[src/rtl/game_timer.sv]
// Countdown game clock (MM:SS, BCD) driven by a slow divided-clock tap.
// The tap is synchronized and edge-detected, prescaled to game seconds, and counted down to 00:00.
module game_timer #(
  parameter int TICKS_PER_SEC = 1000,
  parameter int PRESC_W       = 16
) (
  input  logic       clock_in,
  input  logic       reset_n,
  input  logic       tick_in,
  input  logic       start,
  input  logic       pause,
  input  logic       load,
  input  logic [7:0] load_min,
  input  logic [7:0] load_sec,
  output logic [3:0] min_tens,
  output logic [3:0] min_ones,
  output logic [3:0] sec_tens,
  output logic [3:0] sec_ones,
  output logic       running,
  output logic       sec_pulse,
  output logic       expired,
  output logic       load_err
);

  // state   | meaning
  // IDLE    | loaded (or reset), waiting for start
  // RUN     | counting down on prescaled tap edges
  // PAUSED  | halted, prescaler phase preserved
  // EXPIRED | reached 00:00, waiting for a load
  typedef enum logic [1:0] {IDLE, RUN, PAUSED, EXPIRED} state_t;

  state_t              r_state, w_state_nxt;
  logic                r_sync1, r_sync2, r_prev;
  logic [PRESC_W-1:0]  r_presc;
  logic [3:0]          r_mt, r_mo, r_st, r_so;
  logic [3:0]          w_mt, w_mo, w_st, w_so;
  logic                r_running, r_sec_pulse, r_expired, r_load_err;
  logic                w_tick_edge, w_load_ok, w_load_acc, w_zero, w_dec_zero, w_wrap, w_presc_max;

  assign w_tick_edge = r_sync2 & ~r_prev;
  assign w_load_ok   = (load_min[7:4] <= 4'd9) && (load_min[3:0] <= 4'd9) &&
                       (load_sec[7:4] <= 4'd5) && (load_sec[3:0] <= 4'd9);
  assign w_load_acc  = load & w_load_ok;
  assign w_zero      = ({r_mt, r_mo, r_st, r_so} == 16'h0000);
  assign w_presc_max = (r_presc == PRESC_W'(TICKS_PER_SEC - 1));
  assign w_wrap      = (r_state == RUN) && w_tick_edge && w_presc_max && !w_zero;
  assign w_dec_zero  = ({w_mt, w_mo, w_st, w_so} == 16'h0000);

  // Cascaded BCD borrow: seconds ones, seconds tens (mod 6), minutes ones, minutes tens.
  always_comb begin
    w_mt = r_mt;
    w_mo = r_mo;
    w_st = r_st;
    w_so = r_so;
    if (r_so != 4'd0) begin
      w_so = r_so - 4'd1;
    end else begin
      w_so = 4'd9;
      if (r_st != 4'd0) begin
        w_st = r_st - 4'd1;
      end else begin
        w_st = 4'd5;
        if (r_mo != 4'd0) begin
          w_mo = r_mo - 4'd1;
        end else begin
          w_mo = 4'd9;
          w_mt = r_mt - 4'd1;
        end
      end
    end
  end

  always_comb begin
    w_state_nxt = r_state;
    if (load) begin
      if (w_load_ok) w_state_nxt = IDLE;
    end else begin
      case (r_state)
        IDLE:    if (start && !w_zero) w_state_nxt = RUN;
        RUN: begin
          if (w_wrap && w_dec_zero) w_state_nxt = EXPIRED;
          else if (pause)           w_state_nxt = PAUSED;
        end
        PAUSED:  if (start && !pause) w_state_nxt = RUN;
        EXPIRED: w_state_nxt = EXPIRED;
        default: w_state_nxt = IDLE;
      endcase
    end
  end

  always_ff @(posedge clock_in or negedge reset_n) begin
    if (!reset_n) r_state <= IDLE;
    else          r_state <= w_state_nxt;
  end

  always_ff @(posedge clock_in or negedge reset_n) begin
    if (!reset_n) begin
      r_sync1     <= 1'b0;
      r_sync2     <= 1'b0;
      r_prev      <= 1'b0;
      r_presc     <= '0;
      r_mt        <= 4'd0;
      r_mo        <= 4'd0;
      r_st        <= 4'd0;
      r_so        <= 4'd0;
      r_running   <= 1'b0;
      r_sec_pulse <= 1'b0;
      r_expired   <= 1'b0;
      r_load_err  <= 1'b0;
    end else begin
      r_sync1     <= tick_in;
      r_sync2     <= r_sync1;
      r_prev      <= r_sync2;
      r_running   <= (w_state_nxt == RUN);
      r_sec_pulse <= w_wrap & ~load;
      r_expired   <= w_wrap & w_dec_zero & ~load;
      r_load_err  <= load & ~w_load_ok;
      // A rejected load freezes everything for that cycle; an accepted one wins over a wrap.
      if (w_load_acc) begin
        r_presc <= '0;
        r_mt    <= load_min[7:4];
        r_mo    <= load_min[3:0];
        r_st    <= load_sec[7:4];
        r_so    <= load_sec[3:0];
      end else if (!load) begin
        if (r_state == RUN && w_tick_edge) begin
          r_presc <= w_presc_max ? '0 : r_presc + 1'b1;
        end
        if (w_wrap) begin
          r_mt <= w_mt;
          r_mo <= w_mo;
          r_st <= w_st;
          r_so <= w_so;
        end
      end
    end
  end

  assign min_tens  = r_mt;
  assign min_ones  = r_mo;
  assign sec_tens  = r_st;
  assign sec_ones  = r_so;
  assign running   = r_running;
  assign sec_pulse = r_sec_pulse;
  assign expired   = r_expired;
  assign load_err  = r_load_err;

endmodule
[config.mk]
export PLATFORM = ihp-sg13g2
export DESIGN_NAME = game_timer
export DESIGN_NICKNAME = d
export VERILOG_FILES = /design/src/rtl/game_timer.sv
export SDC_FILE = /design/constraint.sdc
export NUM_CORES = 1
export LEC_CHECK = 0
export ABC_AREA = 0
export CAP_MARGIN = 20
export CORE_MARGIN = 20
export CORE_UTILIZATION = 60
export DETAILED_ROUTE_END_ITERATION = 16
export DONT_BUFFER_PORTS = 1
export GPL_TIMING_DRIVEN = 1
export PLACE_DENSITY_LB_ADDON = 0.1
export REMOVE_ABC_BUFFERS = 1
export SLEW_MARGIN = 20
export SYNTH_ARGS = -nofsm -noshare
export SYNTH_HDL_FRONTEND = slang
export SYNTH_SLANG_ARGS = --single-unit
[constraint.sdc]
create_clock -name clock_in -period 1.6 [get_ports clock_in]
set_input_delay 0.08 -clock clock_in [delete_from_list [all_inputs] [get_ports clock_in]]
set_output_delay 0.08 -clock clock_in [all_outputs]
set_load 0.005 [all_outputs]
==> results of run 1 <==
## registers in the layout (all words and copies together) (netlist names)
| signal | flops |
|---|---|
| r_presc | 16 |
| min_ones | 4 |
| min_tens | 4 |
| sec_ones | 4 |
| sec_tens | 4 |
| r_state | 2 |
| expired | 1 |
| load_err | 1 |
| r_prev | 1 |
| r_sync1 | 1 |
| r_sync2 | 1 |
| running | 1 |
| sec_pulse | 1 |
## logic make-up (layout without fill, tap and decap cells)
kind of cell / Yosys count / after routing / synth area share (%)
multiplexers: 1 / 1 / 0.454
buffers and inverters: 25 / 74 / 4.50
AO/OA/AOI/OAI: 46 / 46 / 11.6
XOR/XNOR: 12 / 12 / 4.36
AND/OR/NAND/NOR: 124 / 124 / 28.8
flip-flops: 41 / 41 / 50.3
## power groups by stage
| stage | clock (W) | sequential (W) | combinational, W |
|---|---|---|---|
| finish | 0.000454 | 0.00169 | 0.000256 |
| global route | 0.000510 | 0.00171 | 0.000286 |
| CTS | 0.000466 | 0.00169 | 0.000247 |
| detailed placement | 0 | 0.00171 | 0.000210 |
| global placement | 0 | 0.00171 | 0.000204 |
| floorplan | 0 | 0.00168 | 0.000157 |
## worst min-delay path by stage
| stage | startpoint | end | cells past startpoint |
|---|---|---|---|
| 3_5_place_dp | tick_in | r_sync1 | 0 |
| 4_1_cts | pause | r_state[1] | 2 |
| 3_3_place_gp | tick_in | r_sync1 | 0 |
| 2_1_floorplan | tick_in | r_sync1 | 0 |
| 6_report | pause | r_state[0] | 2 |
| 5_1_grt | pause | r_state[0] | 2 |
## cell type report
| cell class | instances | share of cell area [%] |
|---|---|---|
| Clock buffer | 9 | 2.88 |
| Clock inverter | 7 | 0.839 |
| Inverter | 18 | 2.16 |
| Multi-Input combinational cell | 183 | 40.0 |
| Sequential cell | 41 | 44.2 |
| Timing Repair Buffer | 40 | 9.83 |
## per-stage QoR
stage	power, W	instance area (um^2)	utilization [%]
detailed placement	0.00192	4020	65.5
global route	0.00250	4540	74.0
floorplan	0.00183	3910	-
finish	0.00240	4540	74.0
CTS	0.00241	4450	72.5
global placement	0.00191	4020	65.5
## per-layer routing
layer / wire (um) / GRT usage, % / up-vias / share of wire (%)
Metal1: - / - / 995 / -
Metal3: 3400 / 12.1 / 32 / 45
Metal4: 108 / 0 / 0 / 1.4
Metal2: 3990 / 17.3 / 884 / 53
Metal5: 0 / 0 / - / 0
## repair_timing
action                                  in CTS  in global routing
hold buffers                                16                  0
gates resized for setup                      0                  1
hold endpoints to repair                    56                  0
endpoints found under the setup margin       0                  6
setup buffers                                0                  2
## cell usage in the layout, fill, tap and decap left out, types with 3 or more instances in the layout
cell type      Yosys  final
nor2_1            37     37
a21oi_1           14     14
nand3_1           15     15
a221oi_1           7      7
nand2b_1           3      3
a22oi_1            3      3
nor2b_1            3      3
nor3_1            10     10
nand2_1           14     14
or2_1              3      3
nor4_2             2      3
buf_4              3     10
inv_1             18     25
xor2_1             4      4
xnor2_1            8      8
buf_1              2     21
nand4_1            7      7
dlygate4sd3_1      0     16
nor4_1             8      7
dfrbpq_1          41     41
and2_1             6      6
o21ai_1           21     21
==> load_flow_metrics.sql, run 1 <==
INSERT INTO impl_metrics (metric_group, metric, value, unit) VALUES
('global_route', 'grt_max_degree', '42', ''),
('global_route', 'overflow', '0', ''),
('worst_setup_path', 'rr_startpoint', 'r_presc[4]', ''),
('cells_and_area', 'drive_above_1_share', '7.38', '%'),
('logic_synthesis', 'synth_cell_types', '34', ''),
('floorplanning', 'die_w', '122', 'um'),
('pwr', 'power.ir.vdd_worst', '3.29', 'mV'),
('pwr', 'power_density_over_cell_area', '529', 'nW/um^2'),
('worst_hold_path', 'path_category_of_the_worst_min_delay_check', 'primary input to flip-flop', ''),
('clocking', 'clk_transition_reported_paths', '0.05', 'ns'),
('floorplanning', 'start_util', '65.1', '%'),
('floorplanning', 'design.portCount', '42', ''),
('global_route', 'grt_antenna_before_repair', '0', ''),
('worst_setup_path', 'critical-path-max-stage-delay', '0.22', 'ns'),
('logic_synthesis', 'yosysWarnings', '1', ''),
('worst_setup_path', 'path_max_fanout', '6', ''),
('floorplanning', 'fp.dieArea', '14800', 'um^2'),
('worst_setup_path', 'critical_path_arrival', '1.57', 'ns'),
('logic_synthesis', 'synthCells', '249', ''),
('logic_synthesis', 'synth.avg_cell_area', '16.0', 'um^2'),
('worst_setup_path', 'worstRegToRegCells', '8', ''),
('place', 'dpl.hpwl', '5320', 'um'),
('clocking', 'cts_htree_levels', '3', ''),
('logic_synthesis', 'synth_top_area_share', '50.3', '%'),
('worst_setup_path', 'worst_setup_path_start_kind', 'flip-flop', ''),
('cells_and_area', 'ff_latch_area', '2010', 'um^2'),
('clocking', 'clock_tree.root_cell', 'buf_4', ''),
('pwr', 'power_frac_comb', '10.7', '%'),
('global_route', 'grt_use_total', '7.20', '%'),
('clocking', 'cts_inserted_buffers', '9', ''),
('logic_synthesis', 'ys_seq_elements', '41', ''),
('drt', 'wl_per_cell', '25.2', 'um'),
('pwr', 'register_share_of_total_power', '70.4', '%'),
('sta', 'worst_pin_slew', '0.279', 'ns'),
('flow_run', 'max-cap-violations', '0', ''),
('worst_setup_path', 'crit_type', 'flip-flop to flip-flop', ''),
('worst_setup_path', 'crit_chain', 'nor4_1, nand4_1, buf_2, or3_1, buf_1, nor2_2, a21oi_1, a221oi_1', ''),
('logic_synthesis', 'synth.yosys.seq_area_share', '50.3', '%'),
('worst_setup_path', 'ff2ff_setup_slack', '0.12', 'ns'),
('drt', 'route.vias.total', '1911', ''),
('floorplanning', 'die_y', '122', 'um'),
('cells_and_area', 'num_antenna_cells', '0', ''),
('pwr', 'pwr-share-clk', '18.9', '%'),
('worst_setup_path', 'critical_path_required', '1.69', 'ns'),
('logic_synthesis', 'postSynth.topFlopCell', 'dfrbpq_1', ''),
('sta', 'timing.hold.ws', '0.0190', 'ns'),
('sta', 'finClkSkew', '0.00673', 'ns'),
('global_route', 'grt_pass1_wl', '11800', 'um'),
('cells_and_area', 'multi_input_area', '1820', 'um^2'),
('sta', 'layout_worst_path_cycle_share', '92.7', '%'),
('sta', 'timing.final.ws_setup', '0.117', 'ns'),
('sta', 'timing.max_slew.rel_slack', '88.9', '%'),
('clocking', 'cts_tree', 'done', ''),
('place', 'dpl.cell_count', '256', ''),
('worst_setup_path', 'worstSetupStartpoint', 'r_presc[4]', ''),
('worst_setup_path', 'critical_path.endpoint_type', 'flip-flop', ''),
('pwr', 'power.net_switching', '0.000494', 'W'),
('sta', 'clock.fmax', '674', 'MHz'),
('place', 'place.port_buffers', '0', ''),
('outcome', 'status', 'complete, no violations', ''),
('sta', 'final_max_slew_viol_count', '0', ''),
('floorplanning', 'coreArea', '6130', 'um^2'),
('worst_setup_path', 'bufs_and_invs_on_worst_path', '2', ''),
('sta', 'pins_over_their_fanout_limit', '0', ''),
('drt', 'drt_iter0_markers', '93', ''),
('place', 'place_congestion', '0.539', ''),
('logic_synthesis', 'synth.largest_area_cell', 'dfrbpq_1', ''),
('logic_synthesis', 'syn-cell-area', '4000', 'um^2'),
('pwr', 'switching_share', '20.6', '%'),
('logic_synthesis', 'netlist_top_cells_area', 'dfrbpq_1 50%, nor2_1 6.7%, o21ai_1 4.8%', ''),
('drt', '1st_pass_router_iterations', '4', '');
Note: power is estimated with default switching activity, not from simulation.
==> inputs of run 2 (changes only) <==
MAX_ROUTING_LAYER = Metal4   (was default)
==> load_flow_metrics.sql, run 2 (synthesis gave the netlist of run 1 again) <==
INSERT INTO impl_metrics (metric_group, metric, value, unit) VALUES
('outcome', 'status', 'complete, no violations', ''),
('cells_and_area', 'num_antenna_cells', '0', ''),
('pwr', 'power_density_over_cell_area', '529', 'nW/um^2'),
('floorplanning', 'die_y', '122', 'um'),
('sta', 'layout_worst_path_cycle_share', '92.4', '%'),
('worst_setup_path', 'crit_type', 'flip-flop to flip-flop', ''),
('worst_hold_path', 'hold_path_end', 'r_state[0]', ''),
('sta', 'finClkSkew', '0.00752', 'ns'),
('worst_setup_path', 'worstRegToRegCells', '8', ''),
('floorplanning', 'coreArea', '6130', 'um^2'),
('cells_and_area', 'drive_above_1_share', '7.38', '%'),
('drt', 'wl_per_cell', '25.1', 'um'),
('clocking', 'clk_transition_reported_paths', '0.05', 'ns'),
('worst_hold_path', 'path_category_of_the_worst_min_delay_check', 'primary input to flip-flop', ''),
('cells_and_area', 'largest_register_ffs', '16', ''),
('floorplanning', 'n_tap_cell', '0', ''),
('drt', '1st_pass_router_iterations', '4', ''),
('sta', 'finalHoldViolations', '0', ''),
('worst_hold_path', 'worst_hold_startpoint', 'pause', ''),
('worst_hold_path', 'hold-path-cell-count', '2', ''),
('sta', 'timing.final.ws_setup', '0.122', 'ns'),
('cells_and_area', 'largest_register', 'r_presc', ''),
('place', 'place_congestion', '0.671', ''),
('drt', 'viasPerCell', '6.39', ''),
('sta', 'fin_crit', '1.48', 'ns'),
('pwr', 'power.ir.vdd_worst', '3.30', 'mV'),
('clocking', 'cts_tree', 'done', ''),
('cells_and_area', 'filler_cell_count', '250', ''),
('worst_setup_path', 'ff2ff_setup_slack', '0.12', 'ns'),
('cells_and_area', 'areaGrowthSynthToFinish', '13.6', '%'),
('floorplanning', 'start_util', '65.1', '%'),
('sta', 'grt_setup_unrepaired', 'false', ''),
('clocking', 'max-clock-path-buffers', '2', ''),
('worst_setup_path', 'r2r-end', 'min_ones[1]', ''),
('sta', 'timing.max_slew.rel_slack', '88.8', '%'),
('global_route', 'grt_pass1_wl', '11800', 'um'),
('sta', 'final_max_slew_viol_count', '0', ''),
('sta', 'final.setup.tns', '0', 'ns'),
('cells_and_area', 'layout.cells.most_common', 'dfrbpq_1', ''),
('pwr', 'power.static_leakage', '128', 'nW'),
('sta', 'worst_pin_slew', '0.280', 'ns'),
('floorplanning', 'fp.dieArea', '14800', 'um^2'),
('place', 'dpl_worst_slack', '0.0798', 'ns'),
('flow_run', 'max-cap-violations', '0', ''),
('cells_and_area', 'final_area', '4540', 'um^2'),
('global_route', 'grt_max_degree', '42', ''),
('cells_and_area', 'mostFrequentLayoutCells', '41 x dfrbpq_1, 37 x nor2_1, 25 x inv_1', ''),
('clocking', 'cts_inserted_buffers', '9', ''),
('place', 'place.port_buffers', '0', ''),
('floorplanning', 'design.portCount', '42', ''),
('floorplanning', 'placementRows', '20', ''),
('drt', 'drc', '0', ''),
('global_route', 'grt_use_total', '10.0', '%'),
('global_route', 'grt_antenna_before_repair', '0', ''),
('drt', 'antenna_left', '0', ''),
('floorplanning', 'die_w', '122', 'um'),
('worst_setup_path', 'critical_path_required', '1.69', 'ns'),
('place', 'dpl.hpwl', '5320', 'um'),
('sta', 'pins_over_their_fanout_limit', '0', ''),
('place', 'placed_cell_area', '4020', 'um^2'),
('worst_setup_path', 'critical_path_arrival', '1.56', 'ns'),
('clocking', 'cts_htree_levels', '3', ''),
('clocking', 'clock_tree.root_cell', 'buf_4', ''),
('worst_setup_path', 'rr_startpoint', 'r_presc[4]', ''),
('drt', 'route.vias.total', '1905', ''),
('drt', 'drt_iter0_markers', '90', ''),
('global_route', 'grt_pass1_vias', '1936', ''),
('drt', 'routed_wirelength', '7490', 'um'),
('cells_and_area', 'num-nets-final', '315', ''),
('sta', 'clock.fmax', '677', 'MHz'),
('global_route', 'overflow', '0', ''),
('worst_setup_path', 'path_max_fanout', '6', ''),
('clocking', 'sinks_on_the_clock_net', '41', ''),
('clocking', 'worstSkewPairLatency', '0.22', 'ns'),
('worst_setup_path', 'critical_path.endpoint_type', 'flip-flop', ''),
('sta', 'setup_viol', '0', ''),
('worst_setup_path', 'worst_setup_path_start_kind', 'flip-flop', '');
-- run 2: cell counts in the layout (fill, tap and decap cells not counted) --
No cell type changed its count.
-- run 2: area by class of cell --
cell class	instances	area [um^2]	area share, %
sequential	41	2010	44.2
clock buffer	9	131	2.88
multi-input combinational	183	1820	40.0
timing repair buffer	40	446	9.83
inverter	18	98.0	2.16
clock inverter	7	38.1	0.839
-- run 2: worst max path at each step --
stage | startpoint | to | slack [ns] | depth (start not counted)
after floorplan | r_presc[1] | sec_tens[1] | 0.12 | 6
after global placement | r_presc[1] | min_ones[1] | 0.15 | 7
after detailed placement | r_presc[0] | min_ones[1] | 0.08 | 7
after CTS | r_presc[1] | min_ones[1] | 0.06 | 7
after global routing | r_presc[4] | min_ones[1] | 0.03 | 8
final | r_presc[4] | min_ones[1] | 0.12 | 8
-- run 2: repair_timing --
| action | in CTS | in global routing |
|---|---|---|
| setup buffers | 0 | 2 |
| gates resized for setup | 0 | 1 |
| hold endpoints to repair | 56 | 0 |
| hold buffers | 16 | 0 |
| setup endpoints to repair | 0 | 6 |
-- run 2: critical path, stage by stage (launching register included) --
cell      delay, ns
dfrbpq_1       0.22
nor4_1         0.17
nand4_1        0.14
buf_2          0.12
or3_1          0.15
buf_1          0.13
nor2_2         0.17
a21oi_1        0.10
a221oi_1       0.15
-- run 2: where the power goes --
part,internal (W),switching [W]
registers,0.00157,0.000123
logic,0.000120,0.000136
clock network,0.000220,0.000234
-- run 2: through the flow --
stage | utilization (%) | power [W] | instances | hold slack [ns]
detailed placement | 65.5 | 0.00192 | 256 | 0.112
global placement | 65.5 | 0.00191 | 256 | 0.112
finish | 74.0 | 0.00240 | 298 | 0.0202
global route | 74.0 | 0.00250 | 298 | 0.000740
CTS | 72.5 | 0.00241 | 288 | 0.00481
floorplan | - | 0.00183 | 242 | 0.112
-- run 2: metal layers --
| metal | vias to the layer above | global-route usage, % | wire length (um) |
|---|---|---|---|
| Metal3 | 22 | 12.0 | 3400 |
| Metal4 | 0 | 0 | 79 |
| Metal1 | 994 | - | - |
| Metal5 | - | - | 0 |
| Metal2 | 889 | 17.4 | 4010 |
==> inputs of run 3 (changes only) <==
ABC_AREA = 1   (was 0)
==> load_flow_metrics.sql, run 3 <==
INSERT INTO impl_metrics (metric_group, metric, value, unit) VALUES
('sta', 'layout_worst_path_cycle_share', '90.8', '%'),
('global_route', 'grt_max_degree', '42', ''),
('flow_run', 'max-cap-violations', '0', ''),
('worst_setup_path', 'rr_startpoint', 'r_presc[0]', ''),
('clocking', 'sinks_on_the_clock_net', '41', ''),
('drt', 'route.vias.total', '2109', ''),
('sta', 'fin_crit', '1.45', 'ns'),
('worst_setup_path', 'critical_path.endpoint_type', 'flip-flop', ''),
('clocking', 'cts_inserted_buffers', '9', ''),
('logic_synthesis', 'synth.cells.most_frequent', '46 x inv_1, 42 x nor2_1, 41 x dfrbpq_1, 33 x nand2_1, 16 x nand3_1', ''),
('drt', 'drc', '0', ''),
('pwr', 'power.static_leakage', '134', 'nW'),
('sta', 'timing.max_slew.rel_slack', '90.6', '%'),
('logic_synthesis', 'synth_top_area_share', '47.7', '%'),
('sta', 'pins_over_their_fanout_limit', '0', ''),
('worst_setup_path', 'worst_setup_path_start_kind', 'flip-flop', ''),
('clocking', 'clk_transition_reported_paths', '0.05', 'ns'),
('floorplanning', 'start_util', '63.5', '%'),
('logic_synthesis', 'postSynth.topFlopCell', 'dfrbpq_1', ''),
('sta', 'final_max_slew_viol_count', '0', ''),
('cells_and_area', 'layout.cells.most_common', 'inv_1', ''),
('drt', '1st_pass_router_iterations', '4', ''),
('logic_synthesis', 'synth.avg_cell_area', '14.3', 'um^2'),
('place', 'place_congestion', '0.661', ''),
('worst_setup_path', 'critical_path_required', '1.70', 'ns'),
('worst_setup_path', 'worstSetupStartpoint', 'r_presc[0]', ''),
('pwr', 'power.ir.vdd_worst', '5.33', 'mV'),
('worst_hold_path', 'worst_hold_startpoint', 'load_min[2]', ''),
('logic_synthesis', 'synthCells', '294', ''),
('clocking', 'clock_tree.root_cell', 'buf_4', ''),
('global_route', 'grt_use_total', '10.2', '%'),
('outcome', 'status', 'complete, no violations', ''),
('floorplanning', 'die_y', '124', 'um'),
('global_route', 'grt_antenna_before_repair', '0', ''),
('worst_setup_path', 'path_max_fanout', '4', ''),
('cells_and_area', 'final-instance-count-excl-fill', '350', ''),
('clocking', 'cts_htree_levels', '3', ''),
('sta', 'finClkSkew', '0.00696', 'ns'),
('worst_setup_path', 'critical_path_arrival', '1.56', 'ns'),
('cells_and_area', 'num_antenna_cells', '0', ''),
('drt', 'drt_iter0_markers', '126', ''),
('global_route', 'overflow', '0', ''),
('logic_synthesis', 'synth.largest_area_cell', 'dfrbpq_1', ''),
('sta', 'timing.final.ws_setup', '0.146', 'ns'),
('clocking', 'cts_tree', 'done', ''),
('sta', 'worst_pin_slew', '0.237', 'ns'),
('logic_synthesis', 'yosysWarnings', '1', ''),
('drt', 'routed_wirelength', '8300', 'um'),
('cells_and_area', 'largest_register', 'r_presc', ''),
('floorplanning', 'placementRows', '21', ''),
('place', 'dpl.hpwl', '5880', 'um'),
('worst_hold_path', 'hold-path-cell-count', '2', ''),
('pwr', 'power_density_over_cell_area', '533', 'nW/um^2'),
('global_route', 'grt_pass1_wl', '12600', 'um'),
('cells_and_area', 'drive_above_1_share', '16.0', '%'),
('clocking', 'worstSkewPairLatency', '0.23', 'ns'),
('logic_synthesis', 'post-synth-top-count-cell', 'inv_1', ''),
('drt', 'wl_per_cell', '23.7', 'um'),
('worst_hold_path', 'path_category_of_the_worst_min_delay_check', 'primary input to flip-flop', ''),
('floorplanning', 'coreArea', '6630', 'um^2'),
('sta', 'setup_viol', '0', ''),
('cells_and_area', 'mostFrequentLayoutCells', '53 x inv_1, 39 x nor2_1, 37 x dfrbpq_1', ''),
('place', 'dpl.cell_count', '303', ''),
('logic_synthesis', 'ys_seq_elements', '41', ''),
('logic_synthesis', 'netlist_top_cells_area', 'dfrbpq_1 48%, nor2_1 7.2%, inv_1 6.0%', ''),
('cells_and_area', 'areaGrowthSynthToFinish', '15.0', '%'),
('drt', 'viasPerCell', '6.03', ''),
('global_route', 'grt_pass1_vias', '2119', ''),
('floorplanning', 'die_w', '124', 'um'),
('worst_setup_path', 'worstRegToRegCells', '13', ''),
('sta', 'finalHoldViolations', '0', ''),
('cells_and_area', 'num-nets-final', '367', ''),
('place', 'place.port_buffers', '0', ''),
('logic_synthesis', 'synth.yosys.seq_area_share', '47.7', '%'),
('logic_synthesis', 'synth_cell_types', '27', ''),
('place', 'dpl_worst_slack', '0.0620', 'ns'),
('pwr', 'power.total', '0.00258', 'W'),
('floorplanning', 'fp.dieArea', '15300', 'um^2'),
('cells_and_area', 'largest_register_ffs', '16', ''),
('clocking', 'max-clock-path-buffers', '2', ''),
('floorplanning', 'n_tap_cell', '0', ''),
('drt', 'antenna_left', '0', ''),
('sta', 'clock.fmax', '688', 'MHz'),
('floorplanning', 'design.portCount', '42', ''),
('worst_setup_path', 'crit_type', 'flip-flop to flip-flop', ''),
('logic_synthesis', 'syn-cell-area', '4210', 'um^2');
==> run 3: cell families after synthesis <==
| family | count (synthesis) | share of synthesized area (%) |
|---|---|---|
| AOI/OAI and AO/OA | 52 | 13.3 |
| xor gates and xnor gates | 3 | 1.04 |
| buffers and inverters | 54 | 8.06 |
| DFF | 41 | 47.7 |
| and+or+nand+nor | 144 | 29.8 |
==> run 3: cell type report <==
cell class | count | area [um^2]
flip-flops and latches | 41 | 2020
clock inverters | 7 | 38.1
clock buffers | 9 | 131
fillers | 329 | 1790
multi-input cells | 199 | 1890
repair buffers | 44 | 481
inverters | 50 | 287
==> run 3: path summary, 6_finish.rpt <==
check,end,slack [ns]
min reg2reg,r_sync2,0.20
min,min_ones[2],0.005
max,r_presc[14],0.15
max reg2reg,r_presc[14],0.15
max in group asynchronous,r_presc[1],0.42
min in group asynchronous,sec_tens[3],0.50
==> run 3: timing repair <==
| action | CTS | global route |
|---|---|---|
| resized for setup | 0 | 12 |
| setup endpoints to repair | 0 | 13 |
| hold buffers | 15 | 1 |
| setup buffers | 0 | 8 |
| hold endpoints to repair | 56 | 1 |
==> run 3: power by group <==
| group | switching (W) | internal (W) | total (W) |
|---|---|---|---|
| clock | 0.000238 | 0.000220 | 0.000458 |
| sequential | 0.000111 | 0.00161 | 0.00172 |
| combinational | 0.000239 | 0.000163 | 0.000402 |
| total | 0.000587 | 0.00199 | 0.00258 |
==> run 3: stage by stage <==
step | cell area [um^2] | hold WS, ns | utilization (%) | setup TNS [ns]
6_report | 4840 | 0.00532 | 73.0 | 0
4_1_cts | 4670 | 0.000544 | 70.4 | 0
2_1_floorplan | 4150 | 0.112 | - | 0
3_3_place_gp | 4250 | 0.112 | 64.2 | 0
3_5_place_dp | 4250 | 0.112 | 64.2 | 0
5_1_grt | 4840 | 0.0142 | 73.0 | -0.0965
==> run 3: routing by layer <==
metal	vias to the layer above	wire, um	share of wire (%)	GRT usage, %
Metal2	931	4070	49	17.5
Metal5	-	0	0	-
Metal3	65	3870	47	12.2
Metal1	1113	-	-	-
Metal4	0	357	4.3	0
==> run 3: worst max-delay path, cell delays in order, from the launching register on <==
cell and delay, ns:
dfrbpq_1 0.20, nand2_2 0.08, nor2_2 0.10, nand2_2 0.07, nor2_2 0.10, nand2_2 0.07
nor2_2 0.06, nand2_2 0.06, nor2_2 0.08, nand4_1 0.17, nand2b_2 0.18, inv_2 0.04
a22oi_1 0.06, nor2b_2 0.05
